[config.mk]
export PLATFORM = ihp-sg13g2
export DESIGN_NAME = seg_cathode_driver
export DESIGN_NICKNAME = d
export VERILOG_FILES = /design/src/rtl/seg_cathode_driver.sv
export SDC_FILE = /design/constraint.sdc
export NUM_CORES = 1
export LEC_CHECK = 0
export BUFFER_PORTS_ARGS = -buffer_cell sg13g2_buf_4
export CORE_ASPECT_RATIO = 1.2
export CORE_MARGIN = 20
export CORE_UTILIZATION = 60
export DETAILED_ROUTE_END_ITERATION = 8
export PLACE_DENSITY = 0.9
export SETUP_SLACK_MARGIN = 0.02
export SYNTH_ARGS = -nofsm -noshare
export SYNTH_HDL_FRONTEND = slang
export SYNTH_SLANG_ARGS = --single-unit
[constraint.sdc]
create_clock -name Clk -period 2.65 [get_ports Clk]
set_input_delay 0.265 -clock Clk [delete_from_list [all_inputs] [get_ports Clk]]
set_output_delay 0.265 -clock Clk [all_outputs]
set_load 0.005 [all_outputs]
[src/rtl/seg_cathode_driver.sv]
// Cathode driver for a 4-digit multiplexed 7-segment display: synchronises the
// anode select, latches the value once per frame and blanks around digit changes.
module seg_cathode_driver #(
    parameter int unsigned BLANK_CYCLES = 16
) (
    input  logic        Clk,
    input  logic        Reset,
    input  logic [7:0]  anode,
    input  logic [15:0] value,
    input  logic [3:0]  dp_in,
    input  logic        lz_blank_en,
    output logic [7:0]  cathode,
    output logic        frame_start,
    output logic        anode_err
);

    localparam logic [7:0] BLANK_LOAD = 8'(BLANK_CYCLES);

    logic [7:0]  sync1_q, sync1_d;
    logic [7:0]  a_s_q, a_s_d;
    logic [7:0]  a_prev_q, a_prev_d;
    logic [7:0]  cnt_q, cnt_d;
    logic [15:0] shadow_val_q, shadow_val_d;
    logic [3:0]  shadow_dp_q, shadow_dp_d;
    logic [1:0]  sel_q, sel_d;
    logic        valid_q, valid_d;
    logic [7:0]  cathode_q, cathode_d;
    logic        frame_start_q, frame_start_d;
    logic        anode_err_q, anode_err_d;

    logic        change;
    logic        legal;
    logic [1:0]  idx;
    logic [3:0]  nibble;
    logic [6:0]  seg_raw;
    logic [7:0]  seg;
    logic [3:0]  lz_mask;

    // Digit k is a leading zero when every nibble from 3 down to k is zero.
    assign lz_mask[0] = 1'b0;
    for (genvar gi = 1; gi < 4; gi++) begin : g_lz
        assign lz_mask[gi] = ~|shadow_val_q[15:4*gi];
    end

    always_comb begin
        change = (a_s_q != a_prev_q);
        legal  = 1'b1;
        idx    = 2'd0;
        case (a_s_q)
            8'hFE:   idx = 2'd0;
            8'hFD:   idx = 2'd1;
            8'hFB:   idx = 2'd2;
            8'hF7:   idx = 2'd3;
            default: legal = 1'b0;
        endcase
    end

    always_comb begin
        nibble  = shadow_val_q[{sel_q, 2'b00} +: 4];
        seg_raw = 7'h7F;
        case (nibble)
            4'h0: seg_raw = 7'h40;
            4'h1: seg_raw = 7'h79;
            4'h2: seg_raw = 7'h24;
            4'h3: seg_raw = 7'h30;
            4'h4: seg_raw = 7'h19;
            4'h5: seg_raw = 7'h12;
            4'h6: seg_raw = 7'h02;
            4'h7: seg_raw = 7'h78;
            4'h8: seg_raw = 7'h00;
            4'h9: seg_raw = 7'h10;
            4'hA: seg_raw = 7'h08;
            4'hB: seg_raw = 7'h03;
            4'hC: seg_raw = 7'h46;
            4'hD: seg_raw = 7'h21;
            4'hE: seg_raw = 7'h06;
            4'hF: seg_raw = 7'h0E;
            default: seg_raw = 7'h7F;
        endcase
        if (lz_blank_en && lz_mask[sel_q]) begin
            seg_raw = 7'h7F;
        end
        seg = {~shadow_dp_q[sel_q], seg_raw};
    end

    always_comb begin
        sync1_d       = anode;
        a_s_d         = sync1_q;
        a_prev_d      = a_s_q;
        cnt_d         = (cnt_q != 8'd0) ? cnt_q - 8'd1 : 8'd0;
        shadow_val_d  = shadow_val_q;
        shadow_dp_d   = shadow_dp_q;
        sel_d         = sel_q;
        valid_d       = valid_q;
        frame_start_d = 1'b0;
        anode_err_d   = anode_err_q | (!legal && (a_s_q != 8'hFF));

        if (change) begin
            if (legal) begin
                cnt_d   = BLANK_LOAD;
                sel_d   = idx;
                valid_d = 1'b1;
                if (idx == 2'd0) begin
                    shadow_val_d  = value;
                    shadow_dp_d   = dp_in;
                    frame_start_d = 1'b1;
                end
            end else begin
                valid_d = 1'b0;
            end
        end

        // Segment lookup uses the settled selection; any change forces blank first.
        cathode_d = (cnt_d != 8'd0 || !valid_d) ? 8'hFF : seg;
    end

    always_ff @(posedge Clk or posedge Reset) begin
        if (Reset) begin
            sync1_q       <= 8'hFF;
            a_s_q         <= 8'hFF;
            a_prev_q      <= 8'hFF;
            cnt_q         <= 8'd0;
            shadow_val_q  <= 16'd0;
            shadow_dp_q   <= 4'd0;
            sel_q         <= 2'd0;
            valid_q       <= 1'b0;
            cathode_q     <= 8'hFF;
            frame_start_q <= 1'b0;
            anode_err_q   <= 1'b0;
        end else begin
            sync1_q       <= sync1_d;
            a_s_q         <= a_s_d;
            a_prev_q      <= a_prev_d;
            cnt_q         <= cnt_d;
            shadow_val_q  <= shadow_val_d;
            shadow_dp_q   <= shadow_dp_d;
            sel_q         <= sel_d;
            valid_q       <= valid_d;
            cathode_q     <= cathode_d;
            frame_start_q <= frame_start_d;
            anode_err_q   <= anode_err_d;
        end
    end

    assign cathode     = cathode_q;
    assign frame_start = frame_start_q;
    assign anode_err   = anode_err_q;

endmodule
Word level (Yosys, flattened, before mapping)
Memory sizes are Yosys's and may differ from the RTL's.
Index checks and enable logic that the tools add are counted.
Storage, ports and cells
  flip-flop bits (word level): 65
  memory bits (read-only): 112
  memories kept: 1
  output and inout port bits: 10
Memory list
  (name not given): depth 16, width 7, read ports 1, clocked after memory_dff 0, write ports 0, line 61  | case (nibble)
Operators by class
  muxes and demuxes: 16
  bitwise logic cells: 2
  equality and inequality tests: 6
  $add $sub $neg: 1
  shift-type cells: 1
  reduce and logical (&&, ||, !) cells: 17
  order comparisons: 1
Operators with widths (number)
  == test 8 bit (second input constant): 4
  2-to-1 mux 8 bit: 4
  nonzero test 8 bit: 2
  indexed part select 16 x 5 -> 4 bit: 1
  OR reduction 12 bit: 1
  2-to-1 mux 1 bit: 8
  != test 8 bit: 1
  != test 8 bit (second input constant): 1
  OR reduction 4 bit: 2
  OR reduction 8 bit: 1
  subtractor 8 x 1 -> 8 bit (second input constant): 1
  2-to-1 mux 7 bit: 1
  one-hot mux 2 bit (3 select lines): 1
  zero test 1 bit: 5
  binary-select mux 1 bit (select 2 bit): 2
  < comparator 2 x 3 -> 1 bit (second input constant): 1
  AND reduction 3 bit: 1
  logical AND 1 bit: 2
  zero test 2 bit: 1
  AND reduction 2 bit: 1
  logical OR 1 bit: 1
  NOT 1 bit: 1
  OR 1 bit: 1

Depth between registers and ports, before layout
Gate-level depths: netlist (run 1).
  depth after elaboration: 8
  gate-level depth with buffers: 7

Worst setup path after synthesis (run 1)
OpenSTA, ideal clock, no wires.
  path type: register to register
  start: register a_s_q[0] (netlist: a_prev_d[0])
  end: register shadow_dp_q[3]
  buffers on the path: 1
  arrival time: 1033 ps
  required time: 2533 ps
  path slack: 1500 ps
  cell stages (with the launch flop): 7
  cells stage by stage: dfrbpq_1 -> xnor2_1 -> nand4_1 -> o21ai_1 -> nor2_2 -> buf_8 -> mux2_1
Between the ends
  word-level cells in the longest chain between the ends: 4
Ends and longest elaborated chain
  start, declared: line 20  | logic [7:0] a_s_q, a_s_d;
  start signal, assigned: line 132  | a_s_q <= a_s_d;
  == test 8 bit: line 49  | case (a_s_q)
  one-hot mux 2 bit (3 select lines) or OR reduction 4 bit (tied branches)
  zero test 2 bit or 2-to-1 mux 1 bit (tied branches): line 103, 49
  AND reduction 3 bit (no source line) *
  end signal, assigned: line 136  | shadow_dp_q <= shadow_dp_d;
  end, declared: line 24  | logic [3:0] shadow_dp_q, shadow_dp_d;
Every way passes the cells marked *; elsewhere a longest branch is shown, timed or not.
A chain may end at the register's enable or synchronous reset.

Worst setup path in the final report (run 1)
  start: register a_s_q[0] (netlist: a_prev_d[0])
  end: register shadow_val_q[5]
Between the ends
  word-level cells in the longest chain between the ends: 4
Ends and longest elaborated chain
  == test 8 bit: line 49
  one-hot mux 2 bit (3 select lines) or OR reduction 4 bit (tied branches)
  zero test 2 bit or 2-to-1 mux 1 bit (tied branches): line 103, 49
  AND reduction 3 bit (no source line) *
  end signal, assigned: line 135  | shadow_val_q <= shadow_val_d;
  end, declared: line 23  | logic [15:0] shadow_val_q, shadow_val_d;
Marks and branches as above.

==> impl_results.md, run 1 <==
- Status: finished, violations left
- Violated checks: max-fanout violations
- Sequential share of power: 0.611
- CTS clk-pin slew, worst paths: roughly 0.03 ns
- Later-pin clock latency in the skew report: 0.33 ns
- Via count: 1,778
- Minimum clock period: 1.568 ns
- FILL cells: 286
- Final setup fails: 0
- RSZ-0062 raised after global routing: no
- Slew @ Worst Pin: between 0.3 and 0.4 ns
- DIE WIDTH: 124.0 um
- Post-Syn Area per Cell: 22.98 um^2
- Max cap viols: 0
- ANT cells: 0
- Total grt overflow: 0
- IO buf count: 40
- Vias/cell: 5.907
- F_max: 637.8 MHz
- Tcrit/Tclk final: 0.5917
- Pwr/cell area: 389.3 nW/um^2
- Int Pwr: around 2 mW
- Hold Violations, Final: 0
- CTS H-Tree Depth: 4
- Type of the tightest min-delay check: primary input to register
- Post-CTS setup buffers: 0
- Critical Path Sink Type: register
- Count leader, synth: dfrbpq_1
- FP Rows: 25
- Syn_nets: 252
- Total global-route track usage: 0.06304
- Ys flop type: dfrbpq_1
- Ranking of synthesized cells by area: dfrbpq_1, mux2_1, mux4_1, xnor2_1, inv_1
- Clock Tree Buf Depth: 2
- Setup Skew: 0.004930 ns
- CP required: 2.86 ns
- Area leader, netlist: dfrbpq_1
- Pin count of the biggest net entering global routing: 17
- Clk sink count: 65
- Post-Syn Instances: 221
- DR WL Metal3: ~3000 um
- Num CTS Buffers: 17
- 1st-iter DRT viols: 121
- Yosys top cell area share: 0.6270
- Antenna viol nets, final: 0
- CP Class: register to register
- Hold slack: 0.05392 ns
- Max VDD drop: 3.647 mV
- Hpwl dp: roughly 5600 um
- Pre-Repair DR Iteration Count: 4
- Die area: 17,450 um^2
- # nets final: 319
- Global-route wire length before repair: 12,000 um
- Final Max Slew Viols: 0
- Sw power: 400.2 uW
- Sw frac: 0.1679
- Top cells by count, synth: dfrbpq_1, mux2_1, inv_1
- Area of the multi-input gates: around 1600 um^2
- CTS tree: done
- Flip-flop and latch area: 3184 um^2
- Clock share of power: 0.312
- Synthesized area: 5079 um^2
- Metal4 routed WL: 69 um
- Initial Utilization: 0.6434
- Tap cell count: 0
- YS warnings: 1
- Drt drc: 0
- Placer's final routability congestion estimate: 0.5030
- Post-cts resize count: 0
- Share of cells above drive strength 1: 0.1993
- Rel. slew slack: 0.8750
- Number of I/O pins: between 40 and 50
- Initial antenna violation count: 0
- Max-fanout violation count: 1
- Setup TNS: 0 ns
- Root buf cell: buf_4
- Metal2 wire length: 4421 um
- DIE HEIGHT: 140.8 um
- Pleak: 162.1 nW
- Synth unique cells: 28
- Crit path max fanout: 8
- Number of global-route vias before repair: ~1.9k
- WL per Instance: about 25 um
- Cts hold-fix bufs: 0
- Synthesis-to-layout area growth: 20.58%
- Logic pwr share: 0.077
- Flops & latches, synth: 65
- Post-Route WL: 7493 um
- Core ar.: 7893 um^2
- Post-synthesis sequential area ratio: 0.6270
- Critical Path AT: ~1.8 ns
- CP startpoint kind: register
-- cell type report --
cell class                 count  share of cell area
sequential                    65              0.5200
multi-input combinational    125              0.2681
timing repair buffer          57              0.1150
clock buffer                  17             0.06400
inverter                      22             0.01956
clock inverter                15             0.01333
-- kinds of logic after synthesis --
group,Yosys count,synth area share
xor+xnor,14,0.04001
compound gates,30,0.06394
flops,65,0.6270
buf+inv,31,0.04966
mux,29,0.1236
simple gates,52,0.09575
-- metal layers --
metal	global-route usage	vias to the layer above	part of all wire
Metal4	0.001085	0	0.0092
Metal5	0	-	0
Metal3	0.08873	14	0.40
Metal1	-	980	-
Metal2	0.1741	784	0.59
-- power groups by stage --
stage / Combinational, mW / Clock (mW) / Sequential (mW)
global route: 0.201 / 0.796 / 1.46
CTS: 0.183 / 0.755 / 1.46
finish: 0.183 / 0.743 / 1.46
detailed placement: 0.181 / 0 / 1.47
floorplan: 0.132 / 0 / 1.46
global placement: 0.172 / 0 / 1.46
-- registers in the layout, summed over array words and instances, names as in the netlist --
name / flops
shadow_val_q: 16
a_s_d: 8
cathode: 8
frame_start: 1
a_prev_d: 8
sel_q: 2
a_prev_q: 8
shadow_dp_q: 4
anode_err: 1
valid_q: 1
cnt_q: 8
-- per-stage QoR --
step	area, um^2	instances	utilization	worst slack (ns)	power, mW
after global placement	5650	269	0.7159	1.267	1.637
after global routing	6124	301	0.7759	1.004	2.461
after floorplan	5079	221	-	1.040	1.590
after detailed placement	5650	269	0.7159	1.128	1.650
after CTS	6124	301	0.7759	1.089	2.396
final	6124	301	0.7759	1.082	2.384
-- worst max-delay path, stage by stage (launching register included) --
cell and delay (ns):
dfrbpq_1 0.26, xnor2_1 0.13, nand4_1 0.18, o21ai_1 0.30
nor2_2 0.18, buf_1 0.22, mux2_1 0.18
-- worst paths after layout --
path                            slack (ns)  cells after the start                  start                     endpoint
worst max-delay path                  1.08                      6  a_prev_d[0]$_DFF_PP1_  shadow_val_q[5]$_DFFE_PP0P_
worst min-delay path                  0.05                      2               anode[4]           a_s_d[4]$_DFF_PP1_
worst max register to register        1.08                      6  a_prev_d[0]$_DFF_PP1_  shadow_val_q[5]$_DFFE_PP0P_
worst min register to register        0.19                      0     a_s_d[3]$_DFF_PP1_        a_prev_d[3]$_DFF_PP1_
max in group asynchronous             1.88                      4                  Reset        a_prev_d[7]$_DFF_PP1_
min in group asynchronous             0.22                      2                  Reset        a_prev_d[4]$_DFF_PP1_
-- layout by cell type, fill, tap and decap left out, types with 2 or more instances in the layout --
master	synthesis	routed
a21oi_1	7	7
a21o_1	5	5
mux4_1	5	5
buf_1	4	17
buf_4	0	41
nand2b_1	3	3
nor2b_1	4	4
a221oi_1	5	5
xnor2_1	11	11
buf_8	4	16
and2_1	3	3
o21ai_1	11	11
nor4_1	7	7
nor3_1	11	11
nand4_1	3	3
nor2_1	8	8
dfrbpq_1	65	65
xor2_1	3	3
nand3_1	3	3
or4_1	3	3
or2_1	2	2
nand2_1	4	4
mux2_1	23	23
inv_1	22	37
No activity file was read; power rests on OpenSTA's default activity.
==> run 2, diff against run 1 <==
CORE_UTILIZATION = 56   (was 60)
PLACE_DENSITY = 0.85   (was 0.9)
clock period = 1.5 ns   (was 2.65 ns; I/O delays follow)
==> impl_results.md, run 2 (synthesis gave the netlist of run 1 again) <==
- Post-Route WL: 9088 um
- Initial Utilization: 0.5981
- CP Class: register to register
- Pwr/cell area: 654.6 nW/um^2
- Metal2 wire length: roughly 5400 um
- 1st-iter DRT viols: between 100 and 150
- FP Rows: 26
- Sw frac: 0.1738
- Num CTS Buffers: 17
- Rel. slew slack: 0.8648
- Total grt overflow: 0
- Max cap viols: 0
- CP required: 1.68 ns
- Violated checks: max-fanout violations
- Core ar.: about 8500 um^2
- Critical Path Sink Type: register
- Slew @ Worst Pin: approximately 0.34 ns
- DR top layer: Metal4
- Number of global-route vias before repair: 1,996
- Hold slack: 0.01165 ns
- # nets final: 347
- Setup Skew: 0.004590 ns
- CTS tree: done
- Status: finished, violations left
- CP startpoint kind: register
- Initial antenna violation count: 0
- Type of the tightest min-delay check: primary input to register
- Most frequent cells in the layout: dfrbpq_1, buf_4, inv_1
- Hpwl dp: 5783 um
- CP Buf/Inv Count: 1
- Die area: 18,320 um^2
- Pin count of the biggest net entering global routing: 17
- Largest delay share family, worst path: multiplexers
- IO buf count: 40
- Pre-Repair DR Iteration Count: 4
- Drt drc: 0
- F_max: between 700 and 800 MHz
- DR WL Metal3: 3398 um
- Antenna viol nets, final: 0
- Largest stage delay on the critical path: 0.39 ns
- Global-route wire length before repair: 13,010 um
- Metal4 routed WL: 269 um
- Synthesis-to-layout area growth: 28.83%
- Max VDD drop: 4.734 mV
- Later-pin clock latency in the skew report: 0.33 ns
- RSZ-0062 raised after global routing: no
- Clock share of power: 0.312
- Sequential share of power: 0.602
- Placer's final routability congestion estimate: 0.5092
- Setup TNS: 0 ns
- Max-fanout violation count: 1
- Crit path max fanout: 8
- Largest register FFs: 16
- DIE WIDTH: about 130 um
- Logic pwr share: 0.085
- CTS H-Tree Depth: 4
- Final setup fails: 0
- DIE HEIGHT: 144.3 um
- Slowest CP cell: mux4_1
- Number of I/O pins: between 40 and 50
- Sw power: 744.2 uW
- Critical Path, Cell by Cell: mux4_1, buf_1, nor2_1, xnor2_1, a221oi_1
- Clk sink count: 65
- Final Max Slew Viols: 0
- WL per Instance: 27.62 um
- Final Core Density: 0.7705
- ANT cells: 0
- Commonest non-fill, non-tap cell in the layout: dfrbpq_1
- Clock Tree Buf Depth: 2
- Tap cell count: 0
- Top reg by flops: shadow_val_q
- Total global-route track usage: 0.06545
- CTS clk-pin slew, worst paths: 0.03 ns
- Root buf cell: buf_4
- Pleak: 182.4 nW
- Minimum clock period: 1.386 ns
- Vias/cell: 6.097
- Critical Path AT: 1.57 ns
- Hold Violations, Final: 0
- Via count: approximately 2k
- Tcrit/Tclk final: 0.9237
- Share of cells above drive strength 1: 0.1945
- Int Pwr: approximately 3.5 mW
- Post-cts resize count: 0
==> run 2: through the flow <==
step                      power (mW)  instance area (um^2)  setup WS, ns  cells
final                          4.283                  6543        0.1144    329
after CTS                      4.261                  6363        0.1162    318
after floorplan                2.806                  5080        0.3500    221
after detailed placement       2.915                  5694        0.1311    274
after global routing           4.417                  6543       0.02984    329
after global placement         2.896                  5694        0.1720    274
==> run 2: timing repair <==
item | in CTS | in global routing
setup endpoints to repair | 0 | 0
endpoints found under the hold margin | 12 | 11
hold buffers | 12 | 11
setup buffers | 0 | 0
==> run 2: power by group through the flow <==
| stage | clock (mW) | sequential, mW | combinational (mW) |
|---|---|---|---|
| 2_1_floorplan | 0 | 2.57 | 0.234 |
| 3_3_place_gp | 0 | 2.59 | 0.305 |
| 3_5_place_dp | 0 | 2.60 | 0.317 |
| 4_1_cts | 1.34 | 2.58 | 0.339 |
| 5_1_grt | 1.42 | 2.59 | 0.402 |
| 6_report | 1.34 | 2.58 | 0.366 |
==> run 2: per-layer routing <==
metal / global-route usage / up-vias
Metal1: - / 1033
Metal2: 0.1790 / 925
Metal3: 0.09137 / 48
Metal4: 0.0009973 / 0
Metal5: 0 / -
==> run 2: path summary, 6_finish.rpt <==
path / startpoint / slack (ns) / to / cells after the start
worst max register to register: sel_q[0]$_DFFE_PP0P_ / 0.11 / cathode[1]$_DFF_PP1_ / 5
worst min-delay path: value[12] / 0.01 / shadow_val_q[12]$_DFFE_PP0P_ / 2
min in group asynchronous: Reset / 0.06 / a_s_d[4]$_DFF_PP1_ / 2
worst max-delay path: sel_q[0]$_DFFE_PP0P_ / 0.11 / cathode[1]$_DFF_PP1_ / 5
max in group asynchronous: Reset / 0.99 / shadow_val_q[12]$_DFFE_PP0P_ / 4
worst min register to register: a_s_d[2]$_DFF_PP1_ / 0.20 / a_prev_d[2]$_DFF_PP1_ / 0
==> run 2: cell type report <==
class | instances | area [um^2]
repair buffers | 85 | 1121
inverters | 22 | 121.6
flip-flops and latches | 65 | 3184
fillers | 299 | 1949
multi-input cells | 125 | 1642
clock buffers | 17 | 391.9
clock inverters | 15 | 81.65
==> run 3, diff against run 2 <==
ABC_AREA = 1   (was not set)
CTS_CLUSTER_DIAMETER = 100   (was not set)
==> impl_results.md, run 3 <==
- Status: finished, violations left
- Violated checks: max-fanout violations, negative setup slack
- ANT cells: 0
- Crit path max fanout: 6
- CP Class: register to register
- Synthesis-to-layout area growth: 36.60%
- Minimum clock period: 1.587 ns
- Largest stage delay on the critical path: roughly 0.20 ns
- Vias/cell: ~6
- Total grt overflow: 0
- IO buf count: 40
- Later-pin clock latency in the skew report: 0.33 ns
- Final WS setup: -0.08680 ns
- RSZ-0062 raised after global routing: yes
- Drt drc: 0
- Antenna viol nets, final: 0
- Syn_nets: 303
- Metal4 GRT Util: 0.001995
- Critical Path Sink Type: register
- Synthesized area: 5077 um^2
- F_max: 630.2 MHz
- Tcrit/Tclk final: 1.058
- Number of I/O pins: 41
- CTS clk-pin slew, worst paths: 0.03 ns
- Hpwl dp: 5721 um
- Tap cell count: 0
- Flops & latches, synth: 65
- FILL cells: 262
- Largest register FFs: 16
- Int Pwr: between 3 and 4 mW
- Logic pwr share: 0.150
- Root buf cell: buf_4
- Top cells by count, synth: dfrbpq_1, inv_1, nand2_1
- DIE WIDTH: around 130 um
- Most frequent cells in the layout: dfrbpq_1, inv_1, buf_4
- Post-synthesis sequential area ratio: 0.6272
- Count leader, synth: dfrbpq_1
- Initial Utilization: 0.5979
- Num CTS Buffers: 17
- CP startpoint kind: register
- Area leader, netlist: dfrbpq_1
- Clock share of power: 0.278
- CTS tree: done
- Sequential share of power: 0.571
- DIE HEIGHT: 144.3 um
- Final Core Density: 0.8167
- Metal3 usage in global routing: 0.09706
- Initial antenna violation count: 0
- Pwr/cell area: approximately 700 nW/um^2
- Post-Syn Instances: 272
- YS warnings: 1
- Slew @ Worst Pin: 0.2673 ns
- Number of global-route vias before repair: 2,162
- FP Rows: 26
- Final setup fails: 23
- Commonest non-fill, non-tap cell in the layout: dfrbpq_1
- Hold Violations, Final: 0
- Sw frac: 0.2148
- Placer's final routability congestion estimate: 0.5009
- Final Power: 4.878 mW
- Ys flop type: dfrbpq_1
- Busiest layer in global routing: Metal2
- Via count: 2,465
- Max VDD drop: 9.731 mV
- Clk sink count: between 60 and 70
- Max cap viols: 0
- WL per Instance: 27.34 um
- # nets final: ~420
- Pre-Repair DR Iteration Count: 4
- Max-fanout violation count: 1
- Ranking of synthesized cells by area: dfrbpq_1, inv_1, mux2_1, a21oi_1, nand2_1
- CP required: 1.71 ns
- Setup Skew: 0.008590 ns
- Area of the multi-input gates: 1669 um^2
- Clock Tree Buf Depth: 2
- Hold slack: 0.08011 ns
- Most frequent cell on the critical path: nand2_2
- Post-Route WL: 11,100 um
- Top reg by flops: shadow_val_q
- Critical Path AT: between 1.5 and 2 ns
- Flip-flop and latch area: 3192 um^2
- Sw power: 1.048 mW
- 1st-iter DRT viols: 213
- Core ar.: approximately 8500 um^2
- Pin count of the biggest net entering global routing: 17
- Yosys top cell area share: 0.6272
- Global-route wire length before repair: roughly 14,000 um
- Pleak: 168.1 nW
- Final Max Slew Viols: 0
- Share of cells above drive strength 1: 0.2414
- Critical Path, Cell by Cell: nor2_2, nand2_2, nor2b_2, nand3_1, nand3_1, nand2_2, inv_2, nand2_2, buf_2, buf_2, mux2_1
- Type of the tightest min-delay check: primary input to async pin
- Total global-route track usage: 0.06782
- Slowest CP cell: dfrbpq_2
- GRT Metal2 Usage: 0.1815
- Synth unique cells: 28
- CTS H-Tree Depth: 4
- Die area: ~18,000 um^2
- Post-Syn Area per Cell: 18.66 um^2
- Rel. slew slack: 0.8934
[run 3: cell type report]
type                    count  area share
inverters                  44     0.03532
multi-input cells         159      0.2407
repair buffers            106      0.1954
clock inverters            15     0.01177
clock buffers              17     0.05651
flip-flops and latches     65      0.4602
[run 3: cells by family after synthesis]
group / after synthesis / synth area share
multiplexers: 13 / 0.04646
XOR/XNOR: 12 / 0.03431
AND/OR/NAND/NOR: 89 / 0.1537
flip-flops: 65 / 0.6272
AO/OA/AOI/OAI: 45 / 0.08362
buffers and inverters: 48 / 0.05468
[run 3: through the flow]
stage | cell area, um^2 | worst slack [ns] | setup TNS [ns] | std cells
2_1_floorplan | 5079 | 0.1792 | 0 | 272
3_3_place_gp | 5828 | 0.1206 | 0 | 334
3_5_place_dp | 5828 | 0.02881 | 0 | 334
4_1_cts | 6595 | 0.02922 | 0 | 384
5_1_grt | 6935 | -0.1390 | -2.279 | 406
6_report | 6935 | -0.08680 | -1.046 | 406
[run 3: path summary, 6_finish.rpt]
check	startpoint	endpoint	slack (ns)	cells after the start
max	a_prev_d[7]$_DFF_PP1_	shadow_val_q[14]$_DFFE_PP0P_	-0.09	11
min	Reset	anode_err$_DFF_PP0_	0.08	2
max reg2reg	a_prev_d[7]$_DFF_PP1_	shadow_val_q[14]$_DFFE_PP0P_	-0.09	11
min reg2reg	a_s_d[5]$_DFF_PP1_	a_prev_d[5]$_DFF_PP1_	0.19	0
max in group asynchronous	Reset	shadow_val_q[15]$_DFFE_PP0P_	0.95	4
min in group Clk	a_s_d[5]$_DFF_PP1_	a_prev_d[5]$_DFF_PP1_	0.19	0
[run 3: power groups by stage]
| stage | clock, mW | sequential (mW) | combinational (mW) |
|---|---|---|---|
| 2_1_floorplan | 0 | 2.76 | 0.432 |
| 3_3_place_gp | 0 | 2.78 | 0.570 |
| 3_5_place_dp | 0 | 2.78 | 0.595 |
| 4_1_cts | 1.35 | 2.77 | 0.632 |
| 5_1_grt | 1.44 | 2.80 | 0.801 |
| 6_report | 1.36 | 2.79 | 0.734 |
[run 3: repair_timing]
action,4_1_cts,5_1_grt
setup endpoints to repair,0,25
hold buffers,18,10
resized for setup,0,19
setup buffers,0,12
hold endpoints to repair,18,10
[run 3: per-layer routing]
layer   vias to the layer above  wire length (um)
Metal1                     1192                 -
Metal2                     1129              6002
Metal3                      142              3970
Metal4                        2              1121
Metal5                        -                 7
[run 3: worst max-delay path, delay by kind of cell (launching register included)]
family	cells	cell delay (ns)
buf+inv	3	0.33
flops	1	0.20
mux	1	0.14
simple gates	7	0.81
